<file path="src/rtl/mem_ctrl_pkg.sv">
// Shared definitions for the memory access controller: FSM encoding,
// default bus widths and the opcode memory-class field.
package mem_ctrl_pkg;

    typedef enum logic [1:0] {
        IDLE   = 2'd0,
        IF_ACC = 2'd1,
        LS_ACC = 2'd2
    } state_e;

    localparam int unsigned DEF_ADDR_W = 16;
    localparam int unsigned DEF_DATA_W = 16;

    // Memory-class field of the instruction word, decoded upstream into ls_load/ls_store
    localparam int unsigned MCLASS_HI = 12;
    localparam int unsigned MCLASS_LO = 11;

    typedef enum logic [1:0] {
        MC_NONE     = 2'b00,
        MC_LOAD     = 2'b01,
        MC_STORE    = 2'b10,
        MC_LOAD_IMM = 2'b11
    } mem_class_e;

    function automatic logic is_mem_access(input mem_class_e mc);
        return (mc == MC_LOAD) || (mc == MC_STORE);
    endfunction

endpackage

</file>
<file path="src/rtl/mem_access_ctrl_if.sv">
// Pipeline-side request/response signals plus the single-port memory
// handshake, bundled for the access controller.
interface mem_access_ctrl_if
    import mem_ctrl_pkg::*;
#(
    parameter int unsigned ADDR_W = DEF_ADDR_W,
    parameter int unsigned DATA_W = DEF_DATA_W
) ();
    logic              if_req;
    logic [ADDR_W-1:0] if_addr;
    logic [DATA_W-1:0] if_rdata;
    logic              if_valid;
    logic              ls_load;
    logic              ls_store;
    logic [ADDR_W-1:0] ls_addr;
    logic [DATA_W-1:0] ls_wdata;
    logic [DATA_W-1:0] ls_rdata;
    logic              ls_done;
    logic              stall;
    logic              mem_req;
    logic              mem_we;
    logic [ADDR_W-1:0] mem_addr;
    logic [DATA_W-1:0] mem_wdata;
    logic [DATA_W-1:0] mem_rdata;
    logic              mem_ack;
    logic              err;

    modport slave (
        input  if_req, if_addr, ls_load, ls_store, ls_addr, ls_wdata, mem_rdata, mem_ack,
        output if_rdata, if_valid, ls_rdata, ls_done, stall,
               mem_req, mem_we, mem_addr, mem_wdata, err
    );

    modport master (
        output if_req, if_addr, ls_load, ls_store, ls_addr, ls_wdata, mem_rdata, mem_ack,
        input  if_rdata, if_valid, ls_rdata, ls_done, stall,
               mem_req, mem_we, mem_addr, mem_wdata, err
    );
endinterface

</file>
<file path="src/rtl/mem_ctrl_wdog.sv">
// Ack timeout counter: cleared when an access is granted, counts cycles
// spent waiting for mem_ack and flags expiry on the TIMEOUT-th such cycle.
module mem_ctrl_wdog #(
    parameter int unsigned TIMEOUT = 15
) (
    input  logic clk,
    input  logic rst_n,
    input  logic i_clr,
    input  logic i_run,
    output logic o_expire
);
    localparam int unsigned CNT_W = $clog2(TIMEOUT + 1);

    logic [CNT_W-1:0] r_cnt;

    always_ff @(posedge clk or negedge rst_n) begin
        if (!rst_n) begin
            r_cnt <= '0;
        end else if (i_clr) begin
            r_cnt <= '0;
        end else if (i_run) begin
            r_cnt <= r_cnt + CNT_W'(1);
        end
    end

    // The count would reach TIMEOUT on this edge
    assign o_expire = i_run && (r_cnt == CNT_W'(TIMEOUT - 1));
endmodule

</file>
<file path="src/rtl/mem_access_ctrl.sv">
// Arbiter/sequencer for the shared single-port memory (load/store over fetch).
// Optional ack watchdog enabled by defining MEM_ACCESS_CTRL_WDOG_EN.
module mem_access_ctrl
    import mem_ctrl_pkg::*;
#(
    parameter int unsigned ADDR_W  = DEF_ADDR_W,
    parameter int unsigned DATA_W  = DEF_DATA_W,
    parameter int unsigned TIMEOUT = 15
) (
    input logic              clk,
    input logic              rst_n,
    mem_access_ctrl_if.slave bus
);
    state_e            r_state;
    logic              r_mem_req;
    logic              r_mem_we;
    logic [ADDR_W-1:0] r_mem_addr;
    logic [DATA_W-1:0] r_mem_wdata;
    logic [DATA_W-1:0] r_ls_rdata;
    logic              r_ls_done;
    logic [DATA_W-1:0] r_if_rdata;
    logic              r_if_valid;
    logic              w_ls_any;

    assign w_ls_any = bus.ls_load | bus.ls_store;

`ifdef MEM_ACCESS_CTRL_WDOG_EN
    logic r_err;
    logic w_expire;

    mem_ctrl_wdog #(.TIMEOUT(TIMEOUT)) u_wdog (
        .clk      (clk),
        .rst_n    (rst_n),
        .i_clr    ((r_state == IDLE) && (w_ls_any || bus.if_req)),
        .i_run    ((r_state != IDLE) && !bus.mem_ack),
        .o_expire (w_expire)
    );
    assign bus.err = r_err;
`else
    logic w_unused_timeout;
    assign w_unused_timeout = ^TIMEOUT;
    assign bus.err = 1'b0;
`endif

    always_ff @(posedge clk or negedge rst_n) begin
        if (!rst_n) begin
            r_state     <= IDLE;
            r_mem_req   <= 1'b0;
            r_mem_we    <= 1'b0;
            r_mem_addr  <= '0;
            r_mem_wdata <= '0;
            r_ls_rdata  <= '0;
            r_ls_done   <= 1'b0;
            r_if_rdata  <= '0;
            r_if_valid  <= 1'b0;
`ifdef MEM_ACCESS_CTRL_WDOG_EN
            r_err       <= 1'b0;
`endif
        end else begin
            r_ls_done  <= 1'b0;
            r_if_valid <= 1'b0;
`ifdef MEM_ACCESS_CTRL_WDOG_EN
            r_err      <= 1'b0;
`endif
            case (r_state)
                IDLE: begin
                    // Store wins when both strobes are set
                    if (w_ls_any) begin
                        r_mem_addr  <= bus.ls_addr;
                        r_mem_wdata <= bus.ls_wdata;
                        r_mem_we    <= bus.ls_store;
                        r_mem_req   <= 1'b1;
                        r_state     <= LS_ACC;
                    end else if (bus.if_req) begin
                        r_mem_addr <= bus.if_addr;
                        r_mem_we   <= 1'b0;
                        r_mem_req  <= 1'b1;
                        r_state    <= IF_ACC;
                    end
                end
                IF_ACC, LS_ACC: begin
                    if (bus.mem_ack) begin
                        r_mem_req <= 1'b0;
                        r_mem_we  <= 1'b0;
                        r_state   <= IDLE;
                        if (r_state == LS_ACC) begin
                            r_ls_done <= 1'b1;
                            if (!r_mem_we) r_ls_rdata <= bus.mem_rdata;
                        end else begin
                            r_if_valid <= 1'b1;
                            r_if_rdata <= bus.mem_rdata;
                        end
                    end
`ifdef MEM_ACCESS_CTRL_WDOG_EN
                    else if (w_expire) begin
                        r_mem_req <= 1'b0;
                        r_mem_we  <= 1'b0;
                        r_err     <= 1'b1;
                        r_state   <= IDLE;
                    end
`endif
                end
                default: r_state <= IDLE;
            endcase
        end
    end

    assign bus.mem_req   = r_mem_req;
    assign bus.mem_we    = r_mem_we;
    assign bus.mem_addr  = r_mem_addr;
    assign bus.mem_wdata = r_mem_wdata;
    assign bus.ls_rdata  = r_ls_rdata;
    assign bus.ls_done   = r_ls_done;
    assign bus.if_rdata  = r_if_rdata;
    assign bus.if_valid  = r_if_valid;
    assign bus.stall     = (w_ls_any & ~r_ls_done) | (bus.if_req & ~r_if_valid);
endmodule
</file>
<file path="src/flat_wrapper.sv">
// flat-port wrapper written by rule: the top's interface ports become plain ports
module mem_access_ctrl_flat import mem_ctrl_pkg::*;
#(
    parameter int unsigned ADDR_W  = DEF_ADDR_W,
    parameter int unsigned DATA_W  = DEF_DATA_W,
    parameter int unsigned TIMEOUT = 15
)
  (clk, rst_n, bus_if_req, bus_if_addr, bus_ls_load, bus_ls_store, bus_ls_addr, bus_ls_wdata, bus_mem_rdata, bus_mem_ack, bus_if_rdata, bus_if_valid, bus_ls_rdata, bus_ls_done, bus_stall, bus_mem_req, bus_mem_we, bus_mem_addr, bus_mem_wdata, bus_err);
  mem_access_ctrl_if #(.ADDR_W(ADDR_W), .DATA_W(DATA_W)) bus_i ();
  input logic clk;
  input logic rst_n;
  input wire logic [$bits(bus_i.if_req)-1:0] bus_if_req;
  input wire logic [$bits(bus_i.if_addr)-1:0] bus_if_addr;
  input wire logic [$bits(bus_i.ls_load)-1:0] bus_ls_load;
  input wire logic [$bits(bus_i.ls_store)-1:0] bus_ls_store;
  input wire logic [$bits(bus_i.ls_addr)-1:0] bus_ls_addr;
  input wire logic [$bits(bus_i.ls_wdata)-1:0] bus_ls_wdata;
  input wire logic [$bits(bus_i.mem_rdata)-1:0] bus_mem_rdata;
  input wire logic [$bits(bus_i.mem_ack)-1:0] bus_mem_ack;
  output wire logic [$bits(bus_i.if_rdata)-1:0] bus_if_rdata;
  output wire logic [$bits(bus_i.if_valid)-1:0] bus_if_valid;
  output wire logic [$bits(bus_i.ls_rdata)-1:0] bus_ls_rdata;
  output wire logic [$bits(bus_i.ls_done)-1:0] bus_ls_done;
  output wire logic [$bits(bus_i.stall)-1:0] bus_stall;
  output wire logic [$bits(bus_i.mem_req)-1:0] bus_mem_req;
  output wire logic [$bits(bus_i.mem_we)-1:0] bus_mem_we;
  output wire logic [$bits(bus_i.mem_addr)-1:0] bus_mem_addr;
  output wire logic [$bits(bus_i.mem_wdata)-1:0] bus_mem_wdata;
  output wire logic [$bits(bus_i.err)-1:0] bus_err;
  assign bus_i.if_req = bus_if_req;
  assign bus_i.if_addr = bus_if_addr;
  assign bus_i.ls_load = bus_ls_load;
  assign bus_i.ls_store = bus_ls_store;
  assign bus_i.ls_addr = bus_ls_addr;
  assign bus_i.ls_wdata = bus_ls_wdata;
  assign bus_i.mem_rdata = bus_mem_rdata;
  assign bus_i.mem_ack = bus_mem_ack;
  assign bus_if_rdata = bus_i.if_rdata;
  assign bus_if_valid = bus_i.if_valid;
  assign bus_ls_rdata = bus_i.ls_rdata;
  assign bus_ls_done = bus_i.ls_done;
  assign bus_stall = bus_i.stall;
  assign bus_mem_req = bus_i.mem_req;
  assign bus_mem_we = bus_i.mem_we;
  assign bus_mem_addr = bus_i.mem_addr;
  assign bus_mem_wdata = bus_i.mem_wdata;
  assign bus_err = bus_i.err;
  mem_access_ctrl #(.ADDR_W(ADDR_W), .DATA_W(DATA_W), .TIMEOUT(TIMEOUT)) u_core (.clk(clk), .rst_n(rst_n), .bus(bus_i));
endmodule
</file>
<file path="config.mk">
export PLATFORM = asap7
export DESIGN_NAME = mem_access_ctrl_flat
export DESIGN_NICKNAME = d
export VERILOG_FILES = /design/src/rtl/mem_ctrl_pkg.sv /design/src/rtl/mem_access_ctrl_if.sv /design/src/rtl/mem_ctrl_wdog.sv /design/src/rtl/mem_access_ctrl.sv /design/src/flat_wrapper.sv
export SDC_FILE = /design/constraint.sdc
export NUM_CORES = 1
export LEC_CHECK = 0
export BUFFER_PORTS_ARGS = -buffer_cell BUFx2_ASAP7_75t_R
export CAP_MARGIN = 15
export CELL_PAD_IN_SITES_DETAIL_PLACEMENT = 1
export CELL_PAD_IN_SITES_GLOBAL_PLACEMENT = 1
export CORE_MARGIN = 2
export CORE_UTILIZATION = 30
export CORNER = WC
export CTS_CLUSTER_SIZE = 10
export DETAILED_ROUTE_END_ITERATION = 12
export GPL_TIMING_DRIVEN = 0
export PLACE_DENSITY_LB_ADDON = 0.08
export SYNTH_ARGS = -nofsm -noshare
export SYNTH_HDL_FRONTEND = slang
export SYNTH_SLANG_ARGS = --single-unit
</file>
<file path="constraint.sdc">
# times in ps, capacitances in fF
create_clock -name clk -period 1030 [get_ports clk]
set_clock_uncertainty 20 [all_clocks]
set_input_delay 206 -clock clk [delete_from_list [all_inputs] [get_ports clk]]
set_output_delay 206 -clock clk [all_outputs]
set_load 10 [all_outputs]
</file>
-- Yosys cells after proc, flatten, opt, wreduce, memory -nomap -nowiden
Cells that the tools add are included.
- memories: 0
- input port bits: 70
- memory bits (read-only): 0
- bits in writable memories: 0
- bits in latches: 0
- logic and storage cells: 50
- flip-flop bits (word level): 70
- output and inout port bits: 70
- add/sub/neg operators: 0
- reductions and logical operators: 10
- $mul: 0
- mux-type cells: 19
- equality and inequality tests: 4
- order comparisons: 0
- divide/modulo/power cells: 0
- shift operators: 0
- bitwise gates (word level): 8
- operators with widths (operator ; count):
    2-to-1 mux 16 bit ; 2
    2-to-1 mux 1 bit ; 11
    2-to-1 mux 2 bit ; 3
    AND reduction 2 bit ; 3
    AND reduction 3 bit ; 2
    NOT 1 bit ; 4
    case mux 1 bit (2 select lines) ; 2
    case mux 2 bit (2 select lines) ; 1
    AND reduction 4 bit ; 1
    nonzero test 2 bit ; 2
    inequality test 3 x 2 -> 1 bit (second input constant) ; 1
    bitwise AND 1 bit ; 2
    equality test 2 x 1 -> 1 bit (second input constant) ; 1
    equality test 2 bit (second input constant) ; 1
    zero test 2 bit ; 1
    inequality test 2 bit (second input constant) ; 1
    bitwise OR 1 bit ; 2
    OR reduction 2 bit ; 1

-- Logic depth before layout (Yosys ltp)
- depth in word-level cells: 4
- gate-level depth with buffers: 6
- mapped depth without buffers: 3

-- Worst setup path before layout
Ideal clock, no wire load.
- kind: input -> output
- from: input port bus_ls_store
- to: output port bus_stall
- stages: 5
- path buffers: 2
- arrival time: 429.6 ps
- slack: 374.4 ps
- required time: 804.0 ps
- cell sequence: BUFx3 > NOR2x2 > BUFx2 > INVx1 > AO22x1
- longest elaborated chain between the ends: 3
- ends and longest elaborated chain (element ; line ; text):
    start, declared ; flat_wrapper.sv:15 ; input wire logic [$bits(bus_i.ls_store)-1:0] bus_ls_store;
    bitwise OR 1 bit ; mem_access_ctrl.sv:25 ; assign w_ls_any = bus.ls_load | bus.ls_store;
    bitwise AND 1 bit ; mem_access_ctrl.sv:116 ; assign bus.stall = (w_ls_any & ~r_ls_done) | (bus.if_req & ~r_if_valid);
    bitwise OR 1 bit ; mem_access_ctrl.sv:116 ;
    end, declared ; flat_wrapper.sv:24 ; output wire logic [$bits(bus_i.stall)-1:0] bus_stall;
No other way between the ends.

-- Final worst setup path
Ends and elaborated chain as after synthesis.

==> flow_metrics.py <==
metrics = {
    "finish": {
        "diodes": 0,
        "fillers": 1074,
        "finalNetCount": 642,
        "fin_area_um2": 68.1,
        "drive_gt1_share_pct": 42.1,
        "multi_input_area_um2": 17.4,
        "areaGrowthSynthToFinish_pct": 36.5,
        "regArea_um2": 26.5,
        "fin_cells": 671,
    },
    "critical_path": {
        "crit_top_cell": "BUFx2",
        "path_class": "in -> out",
        "cpLargestDelayFamily": "buffers and inverters",
        "start_kind": "input port",
        "reg2reg_depth": 5,
        "path_buf_inv": 5,
        "critical_path_peak_fanout": 10,
        "cpMaxStageDelayCell": "BUFx2",
        "max_stage_delay_ps": 60,
        "path_cells": "BUFx2 -> BUFx3 -> NOR2x2 -> BUFx2 -> INVx1 -> AO22x1 -> BUFx2",
        "crit_arrival_ps": 494,
        "worstPathRequired_ps": 804,
        "critPathCaptureType": "output port",
        "cp.depth": 7,
    },
    "global_routing": {
        "grtUsageTotal_pct": 6.21,
        "grt_overflow": 0,
        "grt_max_degree": 29,
        "grt_pass1_wl_um": 2210,
        "grt_pass1_vias": 3990,
    },
    "logic_synthesis": {
        "synth_warnings": 1,
        "synth_commonest_cells": "71 x INVx1, 70 x DFFASRHQNx1, 49 x OA21x2",
        "netlist_top_cells_area": "DFFASRHQNx1 53%, OA21x2 10%, AO21x1 8.2%, INVx1 6.2%, OR3x1 5.8%",
        "ys_seq_area_share_pct": 53.2,
        "synth_top_area_share_pct": 53.2,
        "synth_cell_type_count": 27,
        "synthArstFlopShare_pct": 100,
        "syn_inst": 353,
        "synth.most_common_cell": "INVx1",
        "synth_top_cell_by_area": "DFFASRHQNx1",
        "synth_flop_cell": "DFFASRHQNx1",
        "syn_avg_cell_area_um2": 0.141,
        "syn-cell-area_um2": 49.9,
        "ys_seq_elements": 70,
    },
    "die": {
        "start_util_pct": 30.7,
        "dieArea_um2": 285,
        "num_io_pins": 140,
        "core_area_um2": 162,
        "die_w_um": 16.9,
        "rows": 47,
        "die_y_um": 16.9,
    },
    "power": {
        "ir_drop_v": 0.00100,
        "leakagePower_uw": 0.633,
        "cellPowerDensity_nw_per_um2": 6260,
        "total_power_uw": 426,
    },
    "placed_design": {
        "placed_cell_area_um2": 66.3,
        "dp_hpwl_um": 1160,
        "io_buffers": 137,
        "place.gp.congestion": 0.540,
        "post-place-cells": 655,
    },
    "clocking": {
        "cts_hold_buf": 0,
        "cts_tree": "done",
        "cts-resized-gates": 0,
        "cts_num_sinks": 70,
        "clk_latency_ps": 91,
        "clk_pin_slew_ps": 35,
        "cts_setup_buffers": 0,
        "clockBufferDepth": 2,
        "htreeDepth": 3,
        "cts_root_buffer": "BUFx4",
        "cts_buffers": 9,
    },
    "sta": {
        "finalHoldViolations": 0,
        "setup_viol": 0,
        "min_period_over_period_pct": 69.9,
        "rsz0062_at_grt": "no",
        "tns_ps": 0,
        "period_needed_ps": 720,
        "slew_headroom_pct": 64.0,
        "worstMarginPinSlew_ps": 115,
        "fmax_ghz": 1.39,
        "maxSlewViolCount": 0,
    },
    "routing": {
        "ant_nets": 0,
        "wire_per_inst_um": 2.16,
        "vias": 3919,
        "via_per_inst": 5.84,
        "drt_iter0_markers": 62,
        "routed_wl_um": 1450,
        "drc": 0,
        "first_pass_iters": 3,
    },
    "min_path": {
        "hold_path_depth": 1,
        "min_path_type": "reg -> reg",
    },
    "status": {
        "outcome": "completed",
    },
    "run": {
        "max_cap_violations": 0,
    },
}
## flip-flops by register name, summed over array words and instances (netlist names)
name / count
u_core.bus.mem_wdata: 16
u_core.bus.ls_done: 1
u_core.r_state: 2
u_core.bus.mem_addr: 16
u_core.bus.if_rdata: 16
u_core.bus.ls_rdata: 16
u_core.bus.if_valid: 1
u_core.bus.mem_req: 1
u_core.bus.mem_we: 1
## through the flow
step	utilization, %	hold WS, ps	worst slack (ps)
floorplan	-	61.2	374
finish	41.9	64.1	310
CTS	41.9	65.2	307
global placement	40.4	65.5	307
detailed placement	40.8	65.7	308
global route	41.9	70.5	299
## worst register-to-register path: cells and delay by family (launching register included)
kind                   cells  stage delay, ps
flip-flops                 1              97
AO/OA/AOI/OAI              1              32
AND/OR/NAND/NOR            2              98
buffers and inverters      2             111
## where the power goes
part	leakage [µW]	switching, µW	total, µW	internal [µW]
clock network	0.0316	23.3	45.9	22.6
registers	0.170	12.5	120	107
logic	0.431	179	260	81.1
## cell type report
| cell class | instances | area share [%] |
|---|---|---|
| Inverter | 73 | 4.73 |
| Clock buffer | 12 | 2.21 |
| Clock inverter | 4 | 0.471 |
| Timing Repair Buffer | 139 | 15.6 |
| Tie cell | 71 | 4.56 |
| Multi-Input combinational cell | 180 | 25.5 |
| Tap cell | 94 | 4.02 |
| Buffer | 28 | 3.92 |
| Sequential cell | 70 | 39.0 |
## final timing paths
path | from | endpoint | slack (ps)
hold / removal | u_core.bus.ls_rdata[11] | u_core.bus.ls_rdata[11] | 64
max in group asynchronous | rst_n | u_core.bus.ls_rdata[7] | 796
setup / recovery | bus_ls_store | bus_stall | 310
min in group asynchronous | rst_n | u_core.bus.mem_addr[4] | 94
setup reg to reg | u_core.r_state[1] | u_core.bus.if_rdata[8] | 644
hold reg to reg | u_core.bus.ls_rdata[11] | u_core.bus.ls_rdata[11] | 64
## placed cells by master (no fill, tap or decap), drive strengths merged
cell,count
AO21,48
BUF,179
OR3,33
XOR2,1
AND5,16
NOR2,19
AOI21,1
INV,77
TIELO,1
TIEHI,70
AO22,1
NAND2,3
AO32,1
OA21,49
OR2,1
OR4,1
AND2,1
AND3,3
OA211,2
DFFASRHQN,70
## routing by layer
layer  global-route usage [%]  routed length (µm)  vias up
M7                          0                   0        -
M6                          0                   0        0
M5                       2.86                  97        0
M4                       3.17                 141       79
M3                       11.4                 633      210
M2                       13.1                 579     2111
M1                          -                   -     1519
## cell families after synthesis
| kind of cell | synth area share (%) |
|---|---|
| AOI/OAI and AO/OA | 19.7 |
| buffers and inverters | 11.8 |
| xor gates and xnor gates | 0.322 |
| other | 0.175 |
| and+or+nand+nor | 14.8 |
| DFF | 53.2 |
Power figures use the tool's default switching activity.
